### src/rtl/pri_pkg.sv
// pri_pkg: index-width helper and skid-buffer state encoding shared by the priority encode/decode blocks
package pri_pkg;
  typedef enum logic [1:0] {EMPTY = 2'd0, ONE = 2'd1, TWO = 2'd2} skid_state_t;
  function automatic int idx_width(input int w);
    return (w > 1) ? $clog2(w) : 1;
  endfunction
endpackage

### src/rtl/pri_decoder_stream_skid_buf.sv
// skid_buf: generic 2-entry valid/ready skid buffer; in_ready comes straight from state, never from out_ready
module skid_buf
  import pri_pkg::*;
#(
  parameter int DW = 4
) (
  input  logic          clk,
  input  logic          rst_n,
  input  logic          in_valid,
  output logic          in_ready,
  input  logic [DW-1:0] in_data,
  output logic          out_valid,
  input  logic          out_ready,
  output logic [DW-1:0] out_data
);
  skid_state_t state_q, state_d;
  logic [DW-1:0] main_q, main_d, skid_q, skid_d;
  logic acc, drn;
  assign in_ready  = (state_q != TWO);
  assign out_valid = (state_q != EMPTY);
  assign out_data  = main_q;
  assign acc = in_valid & in_ready;
  assign drn = out_valid & out_ready;
  always_ff @(posedge clk or negedge rst_n) begin
    if (!rst_n) begin
      state_q <= EMPTY;
      main_q  <= '0;
      skid_q  <= '0;
    end else begin
      state_q <= state_d;
      main_q  <= main_d;
      skid_q  <= skid_d;
    end
  end
  always_comb begin
    state_d = state_q;
    main_d  = main_q;
    skid_d  = skid_q;
    case (state_q)
      EMPTY: begin
        state_d = acc ? ONE : EMPTY;
        main_d  = acc ? in_data : main_q;
      end
      ONE: begin
        state_d = (acc && !drn) ? TWO : (!acc && drn) ? EMPTY : ONE;
        main_d  = (acc && drn) ? in_data : main_q;
        skid_d  = (acc && !drn) ? in_data : skid_q;
      end
      TWO: begin
        state_d = drn ? ONE : TWO;
        main_d  = drn ? skid_q : main_q;
      end
      default: state_d = EMPTY;
    endcase
  end
endmodule

### src/rtl/pri_decoder_stream.sv
// pri_decoder_stream: index -> one-hot decoder behind a skid buffer; PRI_DECODER_RANGE_CHECK_EN adds out_err
module pri_decoder_stream
  import pri_pkg::*;
#(
  parameter  int IP_WIDTH = 4,
  localparam int OP_WIDTH = idx_width(IP_WIDTH)
) (
  input  logic                clk,
  input  logic                rst_n,
  input  logic                in_valid,
  output logic                in_ready,
  input  logic                in_en,
  input  logic [OP_WIDTH-1:0] in_idx,
  output logic                out_valid,
  input  logic                out_ready,
  output logic [IP_WIDTH-1:0] out_onehot
`ifdef PRI_DECODER_RANGE_CHECK_EN
  ,
  output logic                out_err
`endif
);
  function automatic logic [IP_WIDTH-1:0] decode(input logic en, input logic [OP_WIDTH-1:0] idx);
    return (en && 32'(idx) < IP_WIDTH) ? IP_WIDTH'(1) << idx : '0;
  endfunction
`ifdef PRI_DECODER_RANGE_CHECK_EN
  localparam int DW = IP_WIDTH + 1;
  logic [DW-1:0] in_word, out_word;
  assign in_word = {in_en && 32'(in_idx) >= IP_WIDTH, decode(in_en, in_idx)};
  assign {out_err, out_onehot} = out_word;
`else
  localparam int DW = IP_WIDTH;
  logic [DW-1:0] in_word, out_word;
  assign in_word    = decode(in_en, in_idx);
  assign out_onehot = out_word;
`endif
  skid_buf #(.DW(DW)) u_skid (
    .clk      (clk),
    .rst_n    (rst_n),
    .in_valid (in_valid),
    .in_ready (in_ready),
    .in_data  (in_word),
    .out_valid(out_valid),
    .out_ready(out_ready),
    .out_data (out_word)
  );
endmodule
### config.mk
export PLATFORM = ihp-sg13g2
export DESIGN_NAME = pri_decoder_stream
export DESIGN_NICKNAME = d
export VERILOG_FILES = /design/src/rtl/pri_pkg.sv /design/src/rtl/pri_decoder_stream_skid_buf.sv /design/src/rtl/pri_decoder_stream.sv
export SDC_FILE = /design/constraint.sdc
export NUM_CORES = 1
export LEC_CHECK = 0
export ABC_AREA = 1
export ABC_CLOCK_PERIOD_IN_PS = 1400
export BUFFER_PORTS_ARGS = -buffer_cell sg13g2_buf_4
export CORE_AREA = 25 25 88 91
export DETAILED_ROUTE_END_ITERATION = 10
export DIE_AREA = 0 0 113 116
export PLACE_DENSITY_LB_ADDON = 0.3
export SYNTH_ARGS = -nofsm -noshare
export SYNTH_HDL_FRONTEND = slang
export SYNTH_SLANG_ARGS = --single-unit
### constraint.sdc
create_clock -name clk -period 1.4 [get_ports clk]
set_input_delay 0.14 -clock clk [delete_from_list [all_inputs] [get_ports clk]]
set_output_delay 0.14 -clock clk [all_outputs]
set_load 0.05 [all_outputs]
==> flow_summary.ini, run 1 <==
[synthesis]
netlist.area_leader.share_pct = 51.1
synth_area_leader_cell = sg13g2_dfrbpq_1
synth-seq-cells = 10
synth_seq_area_share_pct = 51.1
netlist_instances = 69
synthMuxAreaShare_pct = 0
yosys-top-cells-area = sg13g2_dfrbpq_1, sg13g2_nand2_1, sg13g2_o21ai_1
synth_fp_nets = 76
synthXorXnorAreaFrac_pct = 0
synth.distinct_cells = 16
syn_area_um2 = 958
synth_compound_gate_area_share_pct = 5.68
synthSimpleGateAreaFrac_pct = 33.5
yosys_warnings = 1
synth_comb_area_leader = simple AND/OR/NAND/NOR gates
postSynthAreaPerCell_um2 = 13.9

[detailed_routing]
post_drt_via_cell_ratio = 4.91
wire_length_the_detailed_router_placed_on_metal2_um = 853
detail_route.iter0.violations = 7
drt_pre_antenna_iters = 2
drt.antenna.violating_nets = 0
wire_per_inst_um = 19.0
num_vias = 417
routed_wl_um = 1620
routed-wl-metal3_um = 744
dr_wl_metal4_um = 18
drc = 0

[timing]
finalHoldViolations = 0
finalSetupViolations = 0
final.hold.worst_slack_ns = 0.148
fmax_ghz = 1.16
finalMaxSlewViolations = 0
max-slew-margin-rel_pct = 93.5
final_min_period_over_clock_period_pct = 61.6
slew_worst_pin_ns = 0.163
drv_fanout = 0
unrepaired_setup_endpoints_after_global_routing = false
post-route-min-period_ns = 0.863
fin_setup_tns_ns = 0
fin_skew_ns = 0.00219

[floorplan]
number_of_standard_cell_rows_in_the_floorplan = 17
design.core.area_um2 = 4010
die_area_um2 = 13100
floorplan.io_pins = 13
dieWidth_um = 113
start_util_pct = 23.9
die_h_um = 116
num_tap_cells = 0

[clock_tree]
clkSlewWorstSetupHoldPaths_ns = 0.06
clk_latency_ns = 0.16
tritoncts.num_buffers = 3
cts_htree_levels = 1
total_of_hold_buffers_inserted_after_clock_tree_synthesis = 0
cts_max_path_buffers = 2
ctsResizeCount = 0
cts_tree = built
clk_root_buffer_cell = sg13g2_buf_2
cts_post_setup_buffers_inserted = 0
clock_sinks = 10

[setup_path]
capture_point_of_the_worst_reg_to_reg_path = u_skid.skid_q[1]$_DFFE_PN0P_
worst_r2r_startpoint = u_skid.state_q[0]$_DFF_PN0_
r2r_setup_slack_ns = 0.60
timing.critical_path.fanout_max = 6
worst_r2r_path_depth = 3
timing.critical_path.cells = inv_4 > nor2_2 > inv_4 > buf_4
critPathRequiredTime_ns = 1.26
critical_path_class = register to output port
worstSetupStartpointType = register
crit_path_top_delay_cell = sg13g2_dfrbpq_1
cp_slowest_stage_delay_ns = 0.23
critical_path.most_common_cell = sg13g2_inv_4
critPathArrivalTime_ns = 0.72
critical_path.endpoint_type = output port

[grt]
grt_residual_overflow = 0
grt_antenna_before_repair = 0
aggregate_global_route_resource_usage_pct = 1.92
first_global_vias = 487
grt_max_degree = 9
global_route_wire_length_before_repair_um = 2700

[final_layout]
n_fill_cell = 285
nets = 94
layout-drive-gt1-share_pct = 24.7
most_frequent_cells_in_the_layout = sg13g2_nand2_1, sg13g2_buf_4, sg13g2_dfrbpq_1, sg13g2_inv_1, sg13g2_o21ai_1
layout_commonest_cell = sg13g2_nand2_1
n_antenna_cell = 0
layout-area-overhead-vs-synth_pct = 21.0
post-route-util_pct = 28.9
postLayoutCellArea_um2 = 1160

[run_status]
run_status = finished, final reports clean

[job]
cap_violations = 0

[power]
report.power.total_mw = 0.726
power.leakage_nw = 182
vdd.ir_drop.worst_mv = 3.98
power_per_cell_area_nw_per_um2 = 626

[place]
dpl-instance-area_um2 = 1130
gp_routability_congestion = 0.485
dp.final_hpwl_um = 1380
port_buffers = 12

[min_path]
hold_end = u_skid.state_q[1]$_DFF_PN0_
type_of_the_worst_min_delay_path = input pin to register
hold_path_startpoint = out_ready
hold_path_depth = 2
[registers in the layout, summed over array words and instances (netlist names)]
signal,cells
u_skid.out_data,4
u_skid.state_q,2
u_skid.skid_q,4
[stage by stage]
stage          setup WS, ns  std cells
3_3_place_gp          0.637         82
4_1_cts               0.521         85
5_1_grt               0.467         85
2_1_floorplan         0.682         69
3_5_place_dp          0.625         82
6_report              0.537         85
[critical path, delay by kind of cell (launching register included)]
kind | cells | cell delay [ns]
buffers and inverters | 3 | 0.21
DFF | 1 | 0.23
and+or+nand+nor | 1 | 0.12
[where the power goes]
part           switching [mW]  total (mW)  internal (mW)
clock                  0.0564      0.0992         0.0426
combinational          0.0968       0.157         0.0598
sequential             0.0190       0.470          0.452
[final cells by class]
type | instances | area (µm²) | area share, %
repair buffers | 14 | 189 | 16.3
inverters | 11 | 78.0 | 6.73
multi-input cells | 47 | 376 | 32.4
flip-flops and latches | 10 | 490 | 42.3
clock buffers | 3 | 27.2 | 2.35
[per-layer routing]
metal | vias to the layer above | GRT usage [%] | part of all wire (%)
Metal1 | 250 | - | -
Metal2 | 165 | 4.61 | 53
Metal3 | 2 | 3.19 | 46
Metal4 | 0 | 0 | 1.1
Metal5 | - | 0 | 0
[how the worst max path moves through the flow]
stage | start | endpoint | slack [ns]
after floorplan | u_skid.state_q[1]$_DFF_PN0_ | u_skid.out_data[0]$_DFFE_PN0P_ | 0.68
after global placement | u_skid.state_q[0]$_DFF_PN0_ | u_skid.skid_q[1]$_DFFE_PN0P_ | 0.64
after detailed placement | u_skid.state_q[0]$_DFF_PN0_ | u_skid.skid_q[1]$_DFFE_PN0P_ | 0.62
after CTS | u_skid.state_q[1]$_DFF_PN0_ | in_ready | 0.52
after global routing | u_skid.state_q[1]$_DFF_PN0_ | in_ready | 0.47
final | u_skid.state_q[1]$_DFF_PN0_ | in_ready | 0.54
[cell usage after synthesis (all sizes together)]
cell type	n
inv	11
o21ai	5
nand4	1
nand2b	1
nor2	4
dfrbpq	10
a21oi	1
buf	1
nor2b	1
nor3	1
nand2	29
nand3	4
[cells by family after synthesis]
kind of cell / Yosys count
flip-flops: 10
AND/OR/NAND/NOR: 41
AO/OA/AOI/OAI: 6
buffers and inverters: 12
No activity file was read; power rests on OpenSTA's default activity.
==> run 2: changes to the inputs <==
Settings changed: ABC_CLOCK_PERIOD_IN_PS 1400 to 900.
Clock period 1.4 ns to 0.9 ns, I/O delays scaled along.
==> flow_summary.ini, run 2 (synthesis results as in run 1) <==
[run_status]
run_status = finished, final reports clean

[detailed_routing]
num_vias = 429
post_drt_via_cell_ratio = 5.05
routed_wl_um = 1640
drt.antenna.violating_nets = 0
detail_route.iter0.violations = 15
wire_per_inst_um = 19.3
drc = 0
drt_pre_antenna_iters = 5

[clock_tree]
ctsResizeCount = 0
total_of_hold_buffers_inserted_after_clock_tree_synthesis = 0
cts_tree = built
cts_max_path_buffers = 2
clkSlewWorstSetupHoldPaths_ns = 0.06
tritoncts.num_buffers = 3
clock_sinks = 10
cts_post_setup_buffers_inserted = 0
clk_latency_ns = 0.16
cts_htree_levels = 1
clk_root_buffer_cell = sg13g2_buf_2

[floorplan]
num_tap_cells = 0
dieWidth_um = 113
die_h_um = 116
start_util_pct = 23.9
number_of_standard_cell_rows_in_the_floorplan = 17
die_area_um2 = 13100
floorplan.io_pins = 13
design.core.area_um2 = 4010

[final_layout]
layout-area-overhead-vs-synth_pct = 21.0
most_frequent_cells_in_the_layout = sg13g2_nand2_1, sg13g2_buf_4, sg13g2_dfrbpq_1, sg13g2_inv_1, sg13g2_o21ai_1
n_antenna_cell = 0
layout_commonest_cell = sg13g2_nand2_1
layout-drive-gt1-share_pct = 24.7
n_fill_cell = 293
layout.cells.non_filler = 85
nets = 94

[timing]
drv_fanout = 0
final.hold.worst_slack_ns = 0.0963
final.setup.worst_slack_ns = 0.0814
finalMaxSlewViolations = 0
fin_setup_tns_ns = 0
final_min_period_over_clock_period_pct = 91.0
fin_skew_ns = 0.00338
finalHoldViolations = 0
max-slew-margin-rel_pct = 93.6
finalSetupViolations = 0
fmax_ghz = 1.22
unrepaired_setup_endpoints_after_global_routing = false
slew_worst_pin_ns = 0.161
post-route-min-period_ns = 0.819

[setup_path]
timing.critical_path.fanout_max = 6
crit_path_top_delay_cell = sg13g2_dfrbpq_1
critPathRequiredTime_ns = 0.81
timing.critical_path.cells = inv_4 > nor2_2 > inv_4 > buf_4
critical_path.most_common_cell = sg13g2_inv_4
critPathArrivalTime_ns = 0.73
timing.critical_path.max_delay_family = flip-flops
critical_path.endpoint_type = output port
worstSetupStartpointType = register
cp_slowest_stage_delay_ns = 0.23
critical_path_class = register to output port
critical_path_buf_inv_count = 3

[min_path]
type_of_the_worst_min_delay_path = input pin to register

[place]
gp_routability_congestion = 0.484
port_buffers = 12
dp.final_hpwl_um = 1380
place_inst = 82
post-place-ws_ns = 0.138

[power]
power_per_cell_area_nw_per_um2 = 976
report.power.total_mw = 1.13
power.leakage_nw = 180
vdd.ir_drop.worst_mv = 2.63

[job]
cap_violations = 0

[grt]
global_route_wire_length_before_repair_um = 2710
grt_max_degree = 9
grt_antenna_before_repair = 0
aggregate_global_route_resource_usage_pct = 1.97
first_global_vias = 454
grt_residual_overflow = 0
-- run 2: worst paths after layout --
kind	start	endpoint	slack (ns)	cells after the start
min in group asynchronous	rst_n	u_skid.out_data[2]$_DFFE_PN0P_	0.12	1
min reg2reg	u_skid.skid_q[3]$_DFFE_PN0P_	u_skid.skid_q[3]$_DFFE_PN0P_	0.30	2
max reg2reg	u_skid.state_q[0]$_DFF_PN0_	u_skid.skid_q[1]$_DFFE_PN0P_	0.09	3
max in group asynchronous	rst_n	u_skid.skid_q[0]$_DFFE_PN0P_	0.56	2
min	in_valid	u_skid.state_q[0]$_DFF_PN0_	0.1	2
max	u_skid.state_q[1]$_DFF_PN0_	in_ready	0.08	4
-- run 2: layer usage --
metal	share of wire, %	GRT usage, %	routed length (µm)	up-vias
Metal1	-	-	-	254
Metal2	55	5.03	909	173
Metal3	44	3.05	728	2
Metal4	0.12	0	2	0
Metal5	0	0	0	-
-- run 2: final cells by class --
type / count / area, µm² / area share [%]
clock buffer: 3 / 27.2 / 2.35
inverter: 11 / 78.0 / 6.73
multi-input combinational: 47 / 376 / 32.4
sequential: 10 / 490 / 42.3
timing repair buffer: 14 / 189 / 16.3
-- run 2: worst register-to-register path, stage by stage, from the launching register on --
cell and delay (ns):
sg13g2_dfrbpq_1 0.23, sg13g2_nand4_1 0.17, sg13g2_buf_1 0.17, sg13g2_o21ai_1 0.11
-- run 2: where the power goes --
group	switching (mW)	internal, mW
clock network	0.0870	0.0662
logic	0.153	0.0929
registers	0.0294	0.703
total	0.269	0.862
-- run 2: stage by stage --
stage | cell area (µm²) | utilization [%]
final | 1160 | 28.9
after global routing | 1160 | 28.9
after CTS | 1160 | 28.9
after detailed placement | 1130 | 28.2
after global placement | 1130 | 28.2
after floorplan | 958 | -
==> run 3: changes to the inputs <==
Settings changed: CELL_PAD_IN_SITES_DETAIL_PLACEMENT set to 2, CELL_PAD_IN_SITES_GLOBAL_PLACEMENT set to 2, SETUP_SLACK_MARGIN set to 0.5.
==> flow_summary.ini, run 3 (synthesis results as in run 1) <==
[power]
report.power.total_mw = 1.27
power_per_cell_area_nw_per_um2 = 905
power.leakage_nw = 170
total_switching_power_mw = 0.314
vdd.ir_drop.worst_mv = 4.39
seqPwrFrac_pct = 58.9
power.internal_mw = 0.954
switching_share_pct = 24.7
pwr-share-clk_pct = 13.9
pwr-share-comb_pct = 27.1

[timing]
finalHoldViolations = 0
slew_worst_pin_ns = 0.194
drv_fanout = 0
final_min_period_over_clock_period_pct = 83.9
finalMaxSlewViolations = 0
fmax_ghz = 1.32
unrepaired_setup_endpoints_after_global_routing = true
fin_skew_ns = 0.00358
final.hold.worst_slack_ns = 0.0933
fin_setup_tns_ns = 0
finalSetupViolations = 0
post-route-min-period_ns = 0.755
max-slew-margin-rel_pct = 92.2

[clock_tree]
tritoncts.num_buffers = 3
clock_sinks = 10
cts_tree = built
cts_htree_levels = 1
clk_latency_ns = 0.17
total_of_hold_buffers_inserted_after_clock_tree_synthesis = 0
clk_root_buffer_cell = sg13g2_buf_2
clkSlewWorstSetupHoldPaths_ns = 0.06
cts_max_path_buffers = 2

[setup_path]
worst_r2r_path_depth = 6
critical_path_buf_inv_count = 4
critPathArrivalTime_ns = 0.79
critical_path_class = register to register
critical_path_cell_count = 6
timing.critical_path.max_delay_family = buffers and inverters
worstSetupStartpointType = register
critPathRequiredTime_ns = 0.93
timing.critical_path.fanout_max = 6
timing.critical_path.cells = inv_4 > nor2_2 > inv_4 > buf_1 > buf_1 > o21ai_1
crit_path_top_delay_cell = sg13g2_dfrbpq_2
cp_slowest_stage_delay_ns = 0.21
critical_path.endpoint_type = register

[grt]
global_route_wire_length_before_repair_um = 3630
grt_max_degree = 9
first_global_vias = 589
grt_residual_overflow = 0
aggregate_global_route_resource_usage_pct = 2.57
grt_antenna_before_repair = 0

[floorplan]
num_tap_cells = 0
die_area_um2 = 13100
start_util_pct = 23.9
dieWidth_um = 113
design.core.area_um2 = 4010
die_h_um = 116
floorplan.io_pins = 13
number_of_standard_cell_rows_in_the_floorplan = 17

[job]
cap_violations = 0

[place]
port_buffers = 12
dp.final_hpwl_um = 1650
gp_routability_congestion = 0.476

[detailed_routing]
drt_pre_antenna_iters = 2
wire_per_inst_um = 22.2
drt.antenna.violating_nets = 0
num_vias = 520
drc = 0
routed_wl_um = 2250
detail_route.iter0.violations = 23
post_drt_via_cell_ratio = 5.15

[final_layout]
layout_commonest_cell = sg13g2_nand2_1
nets = 109
most_frequent_cells_in_the_layout = sg13g2_nand2_1, sg13g2_buf_1, sg13g2_inv_1, sg13g2_nand2_2, sg13g2_buf_4
n_antenna_cell = 0
layout-drive-gt1-share_pct = 36.6
layout-area-overhead-vs-synth_pct = 46.2

[min_path]
type_of_the_worst_min_delay_path = input pin to register
hold_path_depth = 2

[run_status]
run_status = finished, final reports clean
-- run 3: worst reg2reg max path: stages (launching register included) --
cell and delay (ns):
sg13g2_dfrbpq_2 0.21, sg13g2_inv_4 0.04, sg13g2_nor2_2 0.09, sg13g2_inv_4 0.06, sg13g2_buf_1 0.07, sg13g2_buf_1 0.06, sg13g2_o21ai_1 0.09
-- run 3: through the flow --
stage | cell area (µm²) | instances | utilization [%] | worst slack (ns)
finish | 1400 | 101 | 34.9 | 0.145
detailed placement | 1140 | 82 | 28.4 | 0.0798
floorplan | 965 | 69 | - | 0.196
global route | 1400 | 101 | 34.9 | 0.0510
CTS | 1360 | 97 | 33.9 | 0.138
global placement | 1140 | 82 | 28.4 | 0.140
-- run 3: power by group through the flow --
stage               clock [mW]  combinational (mW)  sequential [mW]
floorplan                    0               0.112            0.785
global placement             0               0.253            0.748
detailed placement           0               0.255            0.748
CTS                      0.187               0.335            0.745
global route             0.207               0.375            0.751
finish                   0.177               0.344            0.747
-- run 3: metal layers --
| layer | wire (µm) | part of all wire [%] | global-route usage (%) |
|---|---|---|---|
| Metal2 | 1360 | 60 | 7.10 |
| Metal3 | 871 | 39 | 3.53 |
| Metal4 | 17 | 0.76 | 0 |
| Metal5 | 0 | 0 | 0 |
-- run 3: timing repair --
action,CTS,global route
setup buffers,11,4
endpoints found under the setup margin,16,16
pin swaps,6,3
resized for setup,17,4
-- run 3: cell type report --
class / count / area, µm²
Fill cell: 284 / 2610
Sequential cell: 10 / 499
Multi-Input combinational cell: 47 / 405
Timing Repair Buffer: 29 / 385
Inverter: 11 / 78.0
Clock buffer: 4 / 34.5
-- run 3: path summary, 6_finish.rpt --
| path | start | to | slack [ns] |
|---|---|---|---|
| setup reg to reg | u_skid.state_q[1]$_DFF_PN0_ | u_skid.state_q[1]$_DFF_PN0_ | 0.14 |
| setup / recovery | u_skid.state_q[1]$_DFF_PN0_ | u_skid.state_q[1]$_DFF_PN0_ | 0.14 |
| hold reg to reg | u_skid.skid_q[0]$_DFFE_PN0P_ | u_skid.skid_q[0]$_DFFE_PN0P_ | 0.30 |
| max in group asynchronous | rst_n | u_skid.skid_q[3]$_DFFE_PN0P_ | 0.55 |
| min in group asynchronous | rst_n | u_skid.out_data[0]$_DFFE_PN0P_ | 0.12 |
| hold / removal | in_valid | u_skid.state_q[0]$_DFF_PN0_ | 0.09 |
